Note: the PDK is modified. The flow below ran on ASAP7 with modified .lib files, in which the cells' delays, pin capacitances and power were randomly rescaled. The results are therefore not those of the original ASAP7. The other PDK files (.lef, .gds, wire RC) are unchanged.

$ cat config.mk
export PLATFORM = asap7
export DESIGN_NAME = register_file_sb
export DESIGN_NICKNAME = d
export VERILOG_FILES = /design/src/rtl/register_file_sb_pkg.sv /design/src/rtl/register_file_sb_reg_scoreboard.sv /design/src/rtl/register_file_sb.sv
export SDC_FILE = /design/constraint.sdc
export NUM_CORES = 2
export LEC_CHECK = 0
export ABC_CLOCK_PERIOD_IN_PS = 295
export BC_NLDM_LIB_FILES = /design/modified/asap7sc7p5t_AO_RVT_FF_nldm_211120.lib /design/modified/asap7sc7p5t_INVBUF_RVT_FF_nldm_220122.lib /design/modified/asap7sc7p5t_OA_RVT_FF_nldm_211120.lib /design/modified/asap7sc7p5t_SIMPLE_RVT_FF_nldm_211120.lib /design/modified/asap7sc7p5t_SEQ_RVT_FF_nldm_220123.lib
export BUFFER_PORTS_ARGS = -buffer_cell BUFx2_ASAP7_75t_R
export CAP_MARGIN = 10
export CORE_AREA = 1 1 44.6 44.8
export CORNER = BC
export DETAILED_ROUTE_END_ITERATION = 10
export DIE_AREA = 0 0 45.6 45.8
export GPL_TIMING_DRIVEN = 0
export HOLD_SLACK_MARGIN = 6.0
export PLACE_DENSITY = 0.7
export SYNTH_ARGS = -nofsm -noshare
export SYNTH_HDL_FRONTEND = slang
export SYNTH_HIERARCHICAL = 1
export SYNTH_MINIMUM_KEEP_SIZE = 0
export SYNTH_SLANG_ARGS = --single-unit
$ cat constraint.sdc
# times in ps, capacitances in fF
create_clock -name clk -period 295 [get_ports clk]
set_input_delay 59 -clock clk [delete_from_list [all_inputs] [get_ports clk]]
set_output_delay 59 -clock clk [all_outputs]
set_load 0.5 [all_outputs]
$ cat src/rtl/register_file_sb_pkg.sv
// ----------------------------------------------------------------------------
// register_file_sb_pkg
// Shared defaults for the MIPS register file datapath. The register file, the
// A/B operand pipeline register and the pipeline controller all import this
// package so their widths and the $zero index stay in agreement.
//   DATA_WIDTH_DEF : default register / data-port width
//   ADDR_WIDTH_DEF : default register address width (32 registers)
//   REG_ZERO       : index of the hardwired $zero register
// ----------------------------------------------------------------------------
package register_file_sb_pkg;

    localparam int DATA_WIDTH_DEF = 32;
    localparam int ADDR_WIDTH_DEF = 5;
    localparam int REG_ZERO       = 0;

endpackage

$ cat src/rtl/register_file_sb_reg_scoreboard.sv
// ----------------------------------------------------------------------------
// reg_scoreboard
// Pending-write scoreboard: one busy bit per architectural register. An issuing
// instruction marks its destination busy; the matching write-back clears it.
// The lookup side reports whether either read operand still waits on a
// producer that has not written back in this cycle.
// Ports:
//   clk, rst          : clock (rising edge) and async active-low reset
//   ena               : global enable; busy bits hold when low
//   wr_ena, wr_addr   : write-back strobe and destination (clears busy)
//   alloc_ena, alloc_addr : issue strobe and destination (sets busy)
//   addr_a, addr_b    : operand addresses to look up
//   busy_a, busy_b    : operand still has an unsatisfied pending write
// ----------------------------------------------------------------------------
module reg_scoreboard
    import register_file_sb_pkg::*;
#(
    parameter int ADDR_WIDTH = ADDR_WIDTH_DEF
) (
    input  logic                  clk,
    input  logic                  rst,
    input  logic                  ena,
    input  logic                  wr_ena,
    input  logic [ADDR_WIDTH-1:0] wr_addr,
    input  logic                  alloc_ena,
    input  logic [ADDR_WIDTH-1:0] alloc_addr,
    input  logic [ADDR_WIDTH-1:0] addr_a,
    input  logic [ADDR_WIDTH-1:0] addr_b,
    output logic                  busy_a,
    output logic                  busy_b
);

    localparam int NUM_REGS = 2 ** ADDR_WIDTH;
    localparam logic [ADDR_WIDTH-1:0] ZERO_ADDR = ADDR_WIDTH'(REG_ZERO);

    logic [NUM_REGS-1:0] busy;
    logic [NUM_REGS-1:0] busy_next;
    logic                wr_live;

    // A write-back only counts as resolving a hazard when it will actually
    // commit this cycle, which is also exactly when the bypass path is live.
    assign wr_live = rst & ena & wr_ena;

    // Clear first, then set, so that a fresh allocation issued in the same
    // cycle as the previous producer's write-back keeps the register busy.
    // $zero can never be pending, so its bit is forced low last.
    always_comb begin
        busy_next = busy;
        if (wr_ena)
            busy_next[wr_addr] = 1'b0;
        if (alloc_ena)
            busy_next[alloc_addr] = 1'b1;
        busy_next[REG_ZERO] = 1'b0;
    end

    // Busy bits only move while the pipeline is enabled; reset discards
    // every outstanding allocation.
    always_ff @(posedge clk or negedge rst) begin
        if (!rst)
            busy <= '0;
        else if (ena)
            busy <= busy_next;
    end

    // An operand is only a hazard if its producer is still pending and is not
    // being written back right now (that value reaches the reader through the
    // bypass instead).
    always_comb begin
        busy_a = busy[addr_a] & ~(wr_live & (wr_addr == addr_a)) & (addr_a != ZERO_ADDR);
        busy_b = busy[addr_b] & ~(wr_live & (wr_addr == addr_b)) & (addr_b != ZERO_ADDR);
    end

endmodule

$ cat src/rtl/register_file_sb.sv
// ----------------------------------------------------------------------------
// register_file_sb
// 32-entry MIPS general-purpose register file with two combinational read
// ports feeding the A/B operand register, one synchronous write-back port,
// write-to-read bypass, hardwired $zero and a pending-write scoreboard whose
// stall output is consumed by the pipeline controller.
// Ports:
//   clk, rst              : clock (rising edge) and async active-low reset
//   ena                   : global enable; no state changes when low
//   addr_a/addr_b         : read addresses (rs / rt)
//   data_a/data_b         : read data towards dA / dB of the operand register
//   wr_ena/wr_addr/wr_data: write-back strobe, destination and value
//   alloc_ena/alloc_addr  : issue strobe marking a destination pending
//   busy_a/busy_b         : operand waits on an unsatisfied pending write
//   stall                 : busy_a | busy_b
// ----------------------------------------------------------------------------
module register_file_sb
    import register_file_sb_pkg::*;
#(
    parameter int DATA_WIDTH = DATA_WIDTH_DEF,
    parameter int ADDR_WIDTH = ADDR_WIDTH_DEF
) (
    input  logic                  clk,
    input  logic                  rst,
    input  logic                  ena,
    input  logic [ADDR_WIDTH-1:0] addr_a,
    input  logic [ADDR_WIDTH-1:0] addr_b,
    output logic [DATA_WIDTH-1:0] data_a,
    output logic [DATA_WIDTH-1:0] data_b,
    input  logic                  wr_ena,
    input  logic [ADDR_WIDTH-1:0] wr_addr,
    input  logic [DATA_WIDTH-1:0] wr_data,
    input  logic                  alloc_ena,
    input  logic [ADDR_WIDTH-1:0] alloc_addr,
    output logic                  busy_a,
    output logic                  busy_b,
    output logic                  stall
);

    localparam int NUM_REGS = 2 ** ADDR_WIDTH;
    localparam logic [ADDR_WIDTH-1:0] ZERO_ADDR = ADDR_WIDTH'(REG_ZERO);

    logic [DATA_WIDTH-1:0] regs [NUM_REGS];
    logic                  wr_live;

    // The bypass is gated by reset as well as enable so that the read ports
    // show zero for the whole time reset is held, whatever the inputs do.
    assign wr_live = rst & ena & wr_ena;

    // Storage array. Entry 0 is never written, so it stays at the reset value
    // and reads of $zero are forced to zero on the read side as well.
    always_ff @(posedge clk or negedge rst) begin
        if (!rst) begin
            for (int i = 0; i < NUM_REGS; i++)
                regs[i] <= '0;
        end else if (ena && wr_ena && (wr_addr != ZERO_ADDR)) begin
            regs[wr_addr] <= wr_data;
        end
    end

    // Read ports: $zero first, then the value being written back this cycle,
    // then the stored value.
    always_comb begin
        data_a = regs[addr_a];
        if (addr_a == ZERO_ADDR)
            data_a = '0;
        else if (wr_live && (wr_addr == addr_a))
            data_a = wr_data;

        data_b = regs[addr_b];
        if (addr_b == ZERO_ADDR)
            data_b = '0;
        else if (wr_live && (wr_addr == addr_b))
            data_b = wr_data;
    end

    reg_scoreboard #(
        .ADDR_WIDTH (ADDR_WIDTH)
    ) u_scoreboard (
        .clk        (clk),
        .rst        (rst),
        .ena        (ena),
        .wr_ena     (wr_ena),
        .wr_addr    (wr_addr),
        .alloc_ena  (alloc_ena),
        .alloc_addr (alloc_addr),
        .addr_a     (addr_a),
        .addr_b     (addr_b),
        .busy_a     (busy_a),
        .busy_b     (busy_b)
    );

    assign stall = busy_a | busy_b;

endmodule

$ cat asap7_excerpts/config.mk
# From asap7/config.mk (excerpt)
# The design's config.mk overrides what is set with ?=.
export DONT_USE_CELLS          = *x1p*_ASAP7* *xp*_ASAP7*
export DONT_USE_CELLS          += SDF* ICG*
export IO_PLACER_H             ?= M4
export IO_PLACER_V             ?= M5
export MIN_ROUTING_LAYER       ?= M2
export MIN_CLK_ROUTING_LAYER   ?= M4
export MAX_ROUTING_LAYER       ?= M7
$ cat asap7_excerpts/tech.lef
# From asap7/lef/asap7_tech_1x_201209.lef (excerpt)
LAYER M1
  TYPE ROUTING ;
  DIRECTION VERTICAL ;
  PITCH 0.036 ;
  WIDTH 0.018 ;
END M1
LAYER M2
  TYPE ROUTING ;
  DIRECTION HORIZONTAL ;
  WIDTH 0.018 ;
  PITCH 0.045 0.036 ;
END M2
LAYER M3
  TYPE ROUTING ;
  DIRECTION VERTICAL ;
  PITCH 0.036 ;
  WIDTH 0.018 ;
END M3
LAYER M4
  TYPE ROUTING ;
  DIRECTION HORIZONTAL ;
  PITCH 0.048 ;
  WIDTH 0.024 ;
END M4
LAYER M5
  TYPE ROUTING ;
  DIRECTION VERTICAL ;
  PITCH 0.048 ;
  WIDTH 0.024 ;
END M5
LAYER M6
  TYPE ROUTING ;
  DIRECTION HORIZONTAL ;
  PITCH 0.064 ;
  WIDTH 0.032 ;
END M6
LAYER M7
  TYPE ROUTING ;
  DIRECTION VERTICAL ;
  PITCH 0.064 ;
  WIDTH 0.032 ;
  TYPE ROUTING ;
  DIRECTION VERTICAL ;
END M7
# From asap7/lef/asap7sc7p5t_28_R_1x_220121a.lef (excerpt)
SITE asap7sc7p5t
  CLASS CORE ;
  SIZE 0.054 BY 0.270 ;
END asap7sc7p5t
$ cat asap7_excerpts/setRC.tcl
# From asap7/setRC.tcl (excerpt)
# Resistance in kohm and capacitance in fF, per um of wire. Final timing uses extracted values instead.
set_layer_rc -layer M2 -resistance 4.62311E-02 -capacitance 1.84542E-01
set_layer_rc -layer M3 -resistance 3.63251E-02 -capacitance 1.53955E-01
set_layer_rc -layer M4 -resistance 2.03083E-02 -capacitance 1.89434E-01
set_layer_rc -layer M5 -resistance 1.93005E-02 -capacitance 1.71593E-01
set_layer_rc -layer M6 -resistance 1.18619E-02 -capacitance 1.76146E-01
set_layer_rc -layer M7 -resistance 1.25311E-02 -capacitance 1.47030E-01
set_wire_rc -signal -resistance 3.23151E-02 -capacitance 1.73323E-01
set_wire_rc -clock -resistance 5.13971E-02 -capacitance 1.44549E-01
$ cat asap7_excerpts/modified/cells.lib
/* modified .lib (not the original values) */
/* Excerpt of the modified library that the flow read. Cells: for some kinds of gate, the type with
   the most total area after synthesis. Some cells of the worst setup path after synthesis are
   included. Some of that path's arcs have their delay table, with only the index points near the
   path's slews and loads. Of an arc's conditions, only those that set its delay on the path are
   kept. The other tables are samples, cut to their first index points. Units and nominal
   conditions, the same in each file, are given once. Other cells, attributes and tables are
   omitted. */
/* /design/modified/asap7sc7p5t_AO_RVT_FF_nldm_211120.lib (modified) */
library (asap7sc7p5t_AO_RVT_FF_nldm_211120) {
  delay_model : table_lookup;
  capacitive_load_unit (1,ff);
  leakage_power_unit : "1pW";
  time_unit : "1ps";
  voltage_unit : "1V";
  nom_voltage : 0.77;
  lu_table_template (delay_template_7x7_x1) {
    variable_1 : input_net_transition;
    variable_2 : total_output_net_capacitance;
  }
  power_lut_template (power_template_7x7_x1) {
    variable_1 : input_transition_time;
    variable_2 : total_output_net_capacitance;
  }
  cell (AO21x1_ASAP7_75t_R) {
    area : 0.08748;
    leakage_power () {
      value : 84.4756;
    }
    pin (Y) {
      direction : output;
      function : "(A1 * A2) + (B)";
      internal_power () {
        related_pin : "B";
        when : "(!A1 * !A2)";
        rise_power (power_template_7x7_x1) {
          index_1 ("5, 10");
          index_2 ("0.72, 1.44");
          values ( \
            "0.219231, 0.229544", \
            "0.208704, 0.217191" \
          );
        }
      }
    }
    pin (A1) {
      direction : input;
      capacitance : 0.452606;
    }
    pin (A2) {
      direction : input;
      capacitance : 0.462946;
    }
    pin (B) {
      direction : input;
      capacitance : 0.463158;
    }
  }
  cell (AO32x1_ASAP7_75t_R) {
    area : 0.11664;
    pin (Y) {
      direction : output;
      function : "(A1 * A2 * A3) + (B1 * B2)";
      timing () {
        related_pin : "A2";
        timing_sense : positive_unate;
        timing_type : combinational;
        when : "(A1 * A3 * B1 * !B2)";
        cell_fall (delay_template_7x7_x1) {
          index_1 ("5, 10, 20");
          index_2 ("0.72, 1.44");
          values ( \
            "19.0279, 21.3206", \
            "20.1129, 22.4087", \
            "22.2718, 24.5609" \
          );
        }
      }
    }
    pin (A1) {
      direction : input;
      capacitance : 0.405831;
    }
    pin (A2) {
      direction : input;
      capacitance : 0.342908;
    }
    pin (A3) {
      direction : input;
      capacitance : 0.377737;
    }
    pin (B1) {
      direction : input;
      capacitance : 0.354714;
    }
    pin (B2) {
      direction : input;
      capacitance : 0.323455;
    }
  }
}
/* /design/modified/asap7sc7p5t_INVBUF_RVT_FF_nldm_220122.lib (modified) */
library (asap7sc7p5t_INVBUF_RVT_FF_nldm_211120) {
  lu_table_template (delay_template_7x7_x1) {
    variable_1 : input_net_transition;
    variable_2 : total_output_net_capacitance;
  }
  cell (BUFx2_ASAP7_75t_R) {
    area : 0.0729;
    leakage_power () {
      value : 71.3225;
    }
    pin (Y) {
      direction : output;
      function : "A";
    }
    pin (A) {
      direction : input;
      capacitance : 0.502027;
    }
  }
  cell (BUFx3_ASAP7_75t_R) {
    area : 0.08748;
    pin (Y) {
      direction : output;
      function : "A";
      timing () {
        related_pin : "A";
        timing_sense : positive_unate;
        timing_type : combinational;
        cell_fall (delay_template_7x7_x1) {
          index_1 ("5, 10");
          index_2 ("5.76, 11.52");
          values ( \
            "15.1819, 19.5958", \
            "16.6616, 21.0772" \
          );
        }
      }
    }
    pin (A) {
      direction : input;
      capacitance : 0.603356;
    }
  }
  cell (BUFx6f_ASAP7_75t_R) {
    area : 0.1458;
    pin (Y) {
      direction : output;
      function : "A";
      timing () {
        related_pin : "A";
        timing_sense : positive_unate;
        timing_type : combinational;
        cell_fall (delay_template_7x7_x1) {
          index_1 ("5, 10, 20");
          index_2 ("5.76, 11.52, 23.04");
          values ( \
            "12.2296, 14.751, 19.224", \
            "13.7854, 16.3254, 20.7893", \
            "16.6379, 19.1314, 23.5928" \
          );
        }
      }
    }
    pin (A) {
      direction : input;
      capacitance : 1.15985;
    }
  }
  cell (INVx1_ASAP7_75t_R) {
    area : 0.04374;
    leakage_power () {
      value : 34.247;
    }
    pin (Y) {
      direction : output;
      function : "!A";
      timing () {
        related_pin : "A";
        timing_sense : negative_unate;
        timing_type : combinational;
        cell_rise (delay_template_7x7_x1) {
          index_1 ("5, 10, 20");
          index_2 ("0.72, 1.44, 2.88");
          values ( \
            "3.29476, 4.54755, 7.0007", \
            "4.23236, 5.61434, 8.05645", \
            "5.55926, 7.39494, 10.2876" \
          );
        }
      }
    }
    pin (A) {
      direction : input;
      capacitance : 0.615344;
    }
  }
}
/* /design/modified/asap7sc7p5t_OA_RVT_FF_nldm_211120.lib (modified) */
library (asap7sc7p5t_OA_RVT_FF_nldm_211120) {
  lu_table_template (delay_template_7x7_x1) {
    variable_1 : input_net_transition;
    variable_2 : total_output_net_capacitance;
  }
  cell (OA211x2_ASAP7_75t_R) {
    area : 0.11664;
    leakage_power () {
      value : 63.7246;
    }
    pin (Y) {
      direction : output;
      function : "(A1 * B * C) + (A2 * B * C)";
      timing () {
        related_pin : "B";
        timing_sense : positive_unate;
        timing_type : combinational;
        when : "(A1 * A2 * C)";
        cell_fall (delay_template_7x7_x1) {
          index_1 ("5, 10, 20");
          index_2 ("1.44, 2.88");
          values ( \
            "25.0595, 27.8808", \
            "26.6114, 29.4295", \
            "29.6766, 32.4987" \
          );
        }
      }
    }
    pin (A1) {
      direction : input;
      capacitance : 0.427521;
    }
    pin (A2) {
      direction : input;
      capacitance : 0.450631;
    }
    pin (B) {
      direction : input;
      capacitance : 0.345243;
    }
    pin (C) {
      direction : input;
      capacitance : 0.353336;
    }
  }
  cell (OA21x2_ASAP7_75t_R) {
    area : 0.10206;
    pin (Y) {
      direction : output;
      function : "(A1 * B) + (A2 * B)";
      timing () {
        related_pin : "A2";
        timing_sense : positive_unate;
        timing_type : combinational;
        cell_fall (delay_template_7x7_x1) {
          index_1 ("5, 10");
          index_2 ("1.44, 2.88, 5.76");
          values ( \
            "16.553, 18.9883, 23.0294", \
            "17.9221, 20.3075, 24.345" \
          );
        }
      }
    }
    pin (A1) {
      direction : input;
      capacitance : 0.488502;
    }
    pin (A2) {
      direction : input;
      capacitance : 0.512307;
    }
    pin (B) {
      direction : input;
      capacitance : 0.502694;
    }
  }
}
/* /design/modified/asap7sc7p5t_SIMPLE_RVT_FF_nldm_211120.lib (modified) */
library (asap7sc7p5t_SIMPLE_RVT_FF_nldm_250407) {
  lu_table_template (delay_template_7x7) {
    variable_1 : input_net_transition;
    variable_2 : total_output_net_capacitance;
  }
  power_lut_template (power_template_7x7) {
    variable_1 : input_transition_time;
    variable_2 : total_output_net_capacitance;
  }
  cell (AND2x2_ASAP7_75t_R) {
    area : 0.08748;
    cell_leakage_power : 84.9922;
    leakage_power () {
      value : 84.9922;
    }
    pin (Y) {
      direction : output;
      function : "(A * B)";
      timing () {
        related_pin : "B";
        timing_sense : positive_unate;
        timing_type : combinational;
        cell_fall (delay_template_7x7) {
          index_1 ("5, 10");
          index_2 ("1.44, 2.88");
          values ( \
            "9.05411, 10.5122", \
            "10.1215, 11.5797" \
          );
        }
      }
    }
    pin (A) {
      direction : input;
      capacitance : 0.548561;
    }
    pin (B) {
      direction : input;
      capacitance : 0.559701;
    }
  }
  cell (NAND2x1_ASAP7_75t_R) {
    area : 0.08748;
    cell_leakage_power : 90.5483;
    leakage_power () {
      value : 90.5483;
    }
    pin (Y) {
      direction : output;
      function : "(!A) + (!B)";
      timing () {
        related_pin : "A";
        timing_sense : negative_unate;
        timing_type : combinational;
        cell_rise (delay_template_7x7) {
          index_1 ("5, 10, 20");
          index_2 ("0.72, 1.44, 2.88");
          values ( \
            "4.18767, 5.26889, 7.37062", \
            "5.07275, 6.16043, 8.27647", \
            "6.63892, 7.93309, 10.1326" \
          );
        }
      }
    }
    pin (A) {
      direction : input;
      capacitance : 0.852394;
    }
    pin (B) {
      direction : input;
      capacitance : 0.853634;
    }
  }
  cell (NOR2x1_ASAP7_75t_R) {
    area : 0.08748;
    cell_leakage_power : 30.7348;
    leakage_power () {
      value : 30.7348;
    }
    pin (Y) {
      direction : output;
      function : "(!A * !B)";
      timing () {
        related_pin : "A";
        timing_sense : negative_unate;
        timing_type : combinational;
        cell_rise (delay_template_7x7) {
          index_1 ("5, 10");
          index_2 ("0.72, 1.44");
          values ( \
            "6.45256, 8.24906", \
            "7.61158, 9.46542" \
          );
        }
      }
      internal_power () {
        related_pin : "B";
        rise_power (power_template_7x7) {
          index_1 ("5, 10");
          index_2 ("0.72, 1.44, 2.88");
          values ( \
            "0.565294, 0.578358, 0.588865", \
            "0.550769, 0.561603, 0.57588" \
          );
        }
      }
    }
    pin (A) {
      direction : input;
      capacitance : 1.00228;
    }
    pin (B) {
      direction : input;
      capacitance : 1.01585;
    }
  }
  cell (OR3x1_ASAP7_75t_R) {
    area : 0.08748;
    cell_leakage_power : 48.0524;
    leakage_power () {
      value : 48.0524;
    }
    pin (Y) {
      direction : output;
      function : "(A) + (B) + (C)";
    }
    pin (A) {
      direction : input;
      capacitance : 0.653695;
    }
    pin (B) {
      direction : input;
      capacitance : 0.613187;
    }
    pin (C) {
      direction : input;
      capacitance : 0.646268;
    }
  }
  cell (OR4x1_ASAP7_75t_R) {
    area : 0.10206;
    pin (Y) {
      direction : output;
      function : "(A) + (B) + (C) + (D)";
      timing () {
        related_pin : "D";
        timing_sense : positive_unate;
        timing_type : combinational;
        cell_fall (delay_template_7x7) {
          index_1 ("5, 10");
          index_2 ("0.72, 1.44, 2.88");
          values ( \
            "16.5603, 18.4308, 21.4904", \
            "17.0771, 18.9462, 22.0025" \
          );
        }
      }
    }
    pin (A) {
      direction : input;
      capacitance : 0.65693;
    }
    pin (B) {
      direction : input;
      capacitance : 0.613645;
    }
    pin (C) {
      direction : input;
      capacitance : 0.612334;
    }
    pin (D) {
      direction : input;
      capacitance : 0.630443;
    }
  }
  cell (TIEHIx1_ASAP7_75t_R) {
    area : 0.04374;
    cell_leakage_power : 1.02052;
    leakage_power () {
      value : 1.02052;
    }
    pin (H) {
      direction : output;
      function : "1";
    }
  }
  cell (XNOR2x2_ASAP7_75t_R) {
    area : 0.16038;
    cell_leakage_power : 148.19;
    leakage_power () {
      value : 148.19;
    }
    pin (Y) {
      direction : output;
      function : "(A * B) + (!A * !B)";
      timing () {
        related_pin : "A";
        timing_sense : non_unate;
        timing_type : combinational;
        cell_rise (delay_template_7x7) {
          index_1 ("5, 10");
          index_2 ("1.44, 2.88");
          values ( \
            "13.2706, 14.7217", \
            "14.01, 15.4646" \
          );
        }
      }
    }
    pin (A) {
      direction : input;
      capacitance : 0.757568;
    }
    pin (B) {
      direction : input;
      capacitance : 0.710038;
    }
  }
}
/* /design/modified/asap7sc7p5t_SEQ_RVT_FF_nldm_220123.lib (modified) */
library (asap7sc7p5t_SEQ_RVT_FF_nldm_220123) {
  lu_table_template (delay_template_7x7) {
    variable_1 : input_net_transition;
    variable_2 : total_output_net_capacitance;
  }
  power_lut_template (passive_power_template_7x1) {
    variable_1 : input_transition_time;
  }
  cell (DFFASRHQNx1_ASAP7_75t_R) {
    area : 0.37908;
    leakage_power () {
      value : 116.309;
    }
    pin (QN) {
      direction : output;
      function : "IQN";
      timing () {
        related_pin : "CLK";
        timing_sense : non_unate;
        timing_type : rising_edge;
        cell_rise (delay_template_7x7) {
          index_1 ("5, 10, 20");
          index_2 ("0.72, 1.44");
          values ( \
            "25.1219, 27.5235", \
            "26.1521, 28.5607", \
            "27.9934, 30.4023" \
          );
        }
      }
    }
    pin (CLK) {
      direction : input;
      capacitance : 0.493089;
      internal_power () {
        when : "(!D * !RESETN * !SETN * !QN)";
        rise_power (passive_power_template_7x1) {
          index_1 ("5, 10");
          values ( \
            "0.43485, 0.428558" \
          );
        }
      }
    }
    pin (D) {
      direction : input;
      capacitance : 0.61096;
    }
    pin (RESETN) {
      direction : input;
      capacitance : 0.786851;
    }
    pin (SETN) {
      direction : input;
      capacitance : 1.14117;
    }
    ff (IQN,IQNN) {
      clear : "!SETN";
      clocked_on : "CLK";
      next_state : "!D";
      preset : "!RESETN";
    }
  }
}
The following results are with the modified .lib, not the original.
=== Cells and area after synthesis, for the excerpt's cell types ===
{| class="wikitable"
|+ Cells by type
! library cell !! count !! total area (um2)
|-
| DFFASRHQNx1 || 1023 || 387.799
|-
| AO21x1 || 1290 || 112.849
|-
| NOR2x1 || 1011 || 88.442
|-
| OA211x2 || 757 || 88.296
|-
| NAND2x1 || 799 || 69.897
|-
| BUFx2 || 644 || 46.948
|-
| INVx1 || 588 || 25.719
|-
| AND2x2 || 232 || 20.295
|-
| OA21x2 || 166 || 16.942
|-
| OR3x1 || 157 || 13.734
|-
| OR4x1 || 86 || 8.777
|-
| AO32x1 || 48 || 5.599
|-
| BUFx3 || 53 || 4.636
|-
| BUFx6f || 14 || 2.041
|-
| XNOR2x2 || 11 || 1.764
|-
| TIEHIx1 || 2 || 0.087
|-
| other types (24) || 410 || 51.628
|-
| total || 7291 || 945.455
|}

=== Cell delays on the worst setup path before layout ===
Ideal clock, no wire load.

* Path type: input-to-output
* Arrival at the input port: 59.0 ps

{| class="wikitable"
|+ Arc by arc
! library cell !! arc !! edge in and out !! input slew (ps) !! fanout !! load (fF) !! cell delay (ps)
|-
| BUFx4f || A to Y || fall to fall || 0.0 || 5 || 3.38 || 10.6
|-
| BUFx6f || A to Y || fall to fall || 6.9 || 10 || 6.12 || 13.0
|-
| BUFx4f || A to Y || fall to fall || 7.9 || 10 || 5.13 || 14.3
|-
| AND2x2 || B to Y || fall to fall || 8.9 || 4 || 1.78 || 10.2
|-
| BUFx3 || A to Y || fall to fall || 5.3 || 10 || 8.54 || 17.4
|-
| OA211x2 || B to Y || fall to fall || 15.8 || 1 || 0.63 || 26.8
|-
| OR4x1 || D to Y || fall to fall || 9.0 || 1 || 0.34 || 16.0
|-
| AO32x1 || A2 to Y || fall to fall || 5.2 || 1 || 0.51 || 18.4
|-
| OA21x2 || A2 to Y || fall to fall || 7.3 || 1 || 0.50 || 15.6
|}

* Data arrival time: 201.3 ps
* Required time: 236.0 ps
* Slack: 34.7 ps

The following results are with the modified .lib, not the original.
==> impl_metrics.env <==
export IMPL_area_delta_synth_final_pct=15.9
export IMPL_layout_common_cells="AO21x1 (1264), DFFASRHQNx1 (1023), TIEHIx1 (1023)"
export IMPL_cts_tree="done"
export IMPL_post_route_period_util_pct=118
export IMPL_fp_dieW_um=45.6
export IMPL_synth_seq_area_share_pct=41.0
export IMPL_yosys_top_cells_area="DFFASRHQNx1 (41%), AO21x1 (12%), NOR2x1 (9.4%)"
export IMPL_synth_area_um2=945
export IMPL_vias=92357
export IMPL_coreArea_mm2=0.00189
export IMPL_initial_core_util_pct=50.0
export IMPL_worst_path_buf_inv=6
export IMPL_critPathKind="input port to output port"
export IMPL_overflow=0
export IMPL_p_int_mw=16.1
export IMPL_final_common_cell="AO21x1"
export IMPL_fp_row_count=161
export IMPL_port_buffers=122
export IMPL_gp_congestion=0.878
export IMPL_drv_slew=158
export IMPL_cpMaxStageDelayCell="OA211x2"
export IMPL_num_io_pins=124
export IMPL_synthDistinctLibCells=40
export IMPL_hp_class="input port to flop"
export IMPL_worstPathRequired_ps=236
export IMPL_diodes=0
export IMPL_drt_iter0_drc=4314
export IMPL_critical_path_top_delay_family="buffers and inverters"
export IMPL_ir_drop_v=0.0170
export IMPL_slew_limit_headroom_pct=-14.8
export IMPL_start_kind="input port"
export IMPL_syn_area_per_cell_um2=0.130
export IMPL_failed_checks="max-slew violations, negative setup slack"
export IMPL_cp_max_fo=7
export IMPL_stdcell_area_mm2=0.00110
export IMPL_viasPerCell=10.1
export IMPL_skew_ps=0
export IMPL_finalHoldViolations=0
export IMPL_max_freq_mhz=2880
export IMPL_status="complete, but fails checks"
export IMPL_setup_viol=150
export IMPL_drt_first_pass_iters=6
export IMPL_nets=8710
export IMPL_ys_seq_elements=1023
export IMPL_switching_share_pct=26.8
export IMPL_total_power_mw=22.0
export IMPL_synthArstFlopShare_pct=100
export IMPL_finalWorstSetupSlack_ps=-52.7
export IMPL_cts_clk_slew_worst_paths_ps=12
export IMPL_p_per_area_mw_per_mm2=20000
export IMPL_yosys_area_top_type_share_pct=41.0
export IMPL_grt_usage_pct=25.5
export IMPL_syn_inst=7291
export IMPL_placed_area_mm2=0.00101
export IMPL_dieArea_mm2=0.00209
export IMPL_drive_above_1_share_pct=28.2
export IMPL_worstSkewPairLatency_ps=73
export IMPL_period_minus_slack_ps=348
export IMPL_drt_total_wl_um=47400
export IMPL_cts_htree_levels=2
export IMPL_clockRootBuffer="BUFx16f"
export IMPL_remaining_drc_errors=0
export IMPL_cts_buffers=61
export IMPL_wl_per_cell_um=5.20
export IMPL_max_slew_worst_pin_slew_ps=367
export IMPL_drv_cap=0
export IMPL_grt_pass1_vias=71635
export IMPL_hpwl_um=34700
export IMPL_pre_cts_slack_ps=-98.9
export IMPL_stdcell_count=9107
export IMPL_cpMostUsedCell="BUFx12f"
export IMPL_grt_pass1_wl_um=59400
export IMPL_ant_nets=0
export IMPL_synth_top_area_cell="DFFASRHQNx1"
export IMPL_synthFlopType="DFFASRHQNx1"
export IMPL_grt_max_degree=121
export IMPL_arrival_ps=289
export IMPL_placed_cells=8846
export IMPL_rsz0062_at_grt="yes"
export IMPL_leakage_nw=486
export IMPL_p_sw_mw=5.89
export IMPL_die_h_um=45.8
export IMPL_synth_yosys_warnings=33
export IMPL_pwr_share_comb_pct=30.5
export IMPL_crit_chain="BUFx12f -> BUFx12f -> BUFx12f -> BUFx12f -> OA211x2 -> OR4x1 -> OA211x2 -> AO32x1 -> BUFx2 -> BUFx2"
export IMPL_cpPeakStageDelay_ps=32
export IMPL_cts_buffer_depth=3
export IMPL_cts_sinks=1023
export IMPL_end_kind="output port"
export IMPL_pwr_share_seq_pct=42.2
export IMPL_p_clk_share_pct=27.3
==> sequential cells by signal (all words and copies together) (netlist names) <==
name and count:
regs 992, u_scoreboard/busy 31
==> worst paths after layout <==
kind,from,to,slack (ps),cells past startpoint
hold / removal,wr_addr[0],u_scoreboard/busy[31]$_DFFE_PN0P_,16,3
setup / recovery,addr_a[0],data_a[15],-53,10
hold reg to reg,u_scoreboard/busy[31]$_DFFE_PN0P_,u_scoreboard/busy[31]$_DFFE_PN0P_,31,1
min in group asynchronous,rst,u_scoreboard/busy[20]$_DFFE_PN0P_,19,2
max in group asynchronous,rst,regs[99]$_DFFE_PN0P_,-36,6
setup reg to reg,regs[9]$_DFFE_PN0P_,regs[9]$_DFFE_PN0P_,223,2
==> layer usage <==
layer	track usage, %	wire, um	part of all wire (%)	vias to the layer above
M1	-	-	-	26555
M7	0.113	146	0.31	-
M4	21.9	11200	24	3842
M6	0.537	1170	2.5	75
M3	44.8	19100	40	13454
M2	45.3	10500	22	47516
M5	16.1	5360	11	915
==> cell type report <==
class                      count  area [um2]
timing repair buffer         294        35.4
clock buffer                  75        28.2
tap                          403        11.8
inverter                     590        26.0
multi-input combinational   4955         478
tie                         1023        44.7
buffer                       705        77.8
fill                       10009         796
clock inverter                39        6.01
sequential                  1023         388
==> logic make-up (layout without fill, tap and decap cells) <==
| family | Yosys count | in the layout | synth area share, % |
|---|---|---|---|
| flops | 1023 | 1023 | 41.0 |
| buf+inv | 1311 | 1703 | 8.57 |
| other cells | 2 | 1023 | 0.00925 |
| xor+xnor | 17 | 17 | 0.288 |
| compound gates | 2517 | 2517 | 27.5 |
| simple gates | 2421 | 2421 | 22.6 |
==> worst min-delay path: cells and delay by family <==
family          cells  cell delay [ps]
simple gates        1               19
buf+inv             1               15
compound gates      1                6
==> what timing repair did <==
item | CTS | global route
setup buffers | 27 | 84
setup endpoints to repair | 66 | 66
cloned | 15 | 23
pin swaps | 47 | 106
resized for setup | 605 | 287
hold endpoints to repair | 67 | 0
hold buffers | 12 | 0
==> power by group through the flow <==
| stage | combinational, mW | clock [mW] | sequential [mW] |
|---|---|---|---|
| final | 6.70 | 6.00 | 9.26 |
| after global routing | 6.71 | 6.08 | 9.28 |
| after CTS | 6.30 | 5.93 | 9.21 |
| after global placement | 6.01 | 0 | 9.87 |
| after detailed placement | 6.08 | 0 | 9.34 |
| after floorplan | 4.97 | 0 | 9.09 |
==> metrics by stage <==
stage | TNS, ps | hold slack, ps | util (%)
floorplan | 0 | 27.3 | -
global placement | -1109040 | 30.9 | 53.4
detailed placement | -5526 | 30.6 | 53.6
CTS | -1776 | 6.40 | 56.8
global route | -2180 | 13.9 | 57.9
finish | -4555 | 16.1 | 57.9
==> synth_stat cells (2+ instances only) <==
library cell  instances
BUFx2               644
OR5x1                 8
BUFx3                53
INVx1               588
AO22x2                8
AND2x2              232
OA21x2              166
OAI22x1               2
AO32x1               48
TIEHIx1               2
XOR2x2                6
BUFx6f               14
AOI211x1             11
OA33x2               33
AOI22x1              24
OA211x2             757
OR4x1                86
NAND3x1               2
NOR2x1             1011
BUFx12f               3
AOI21x1              30
OR2x2                22
AND5x1                7
AO221x1              52
OA222x2              13
AO33x2               16
NAND2x1             799
AO21x1             1290
INVx2                 2
OAI21x1              37
AND3x1               87
DFFASRHQNx1        1023
XNOR2x2              11
OR3x1               157
AO22x1               15
AO222x2              14
BUFx4f                7
AND4x1                9
(Power assumes the default switching activity.)
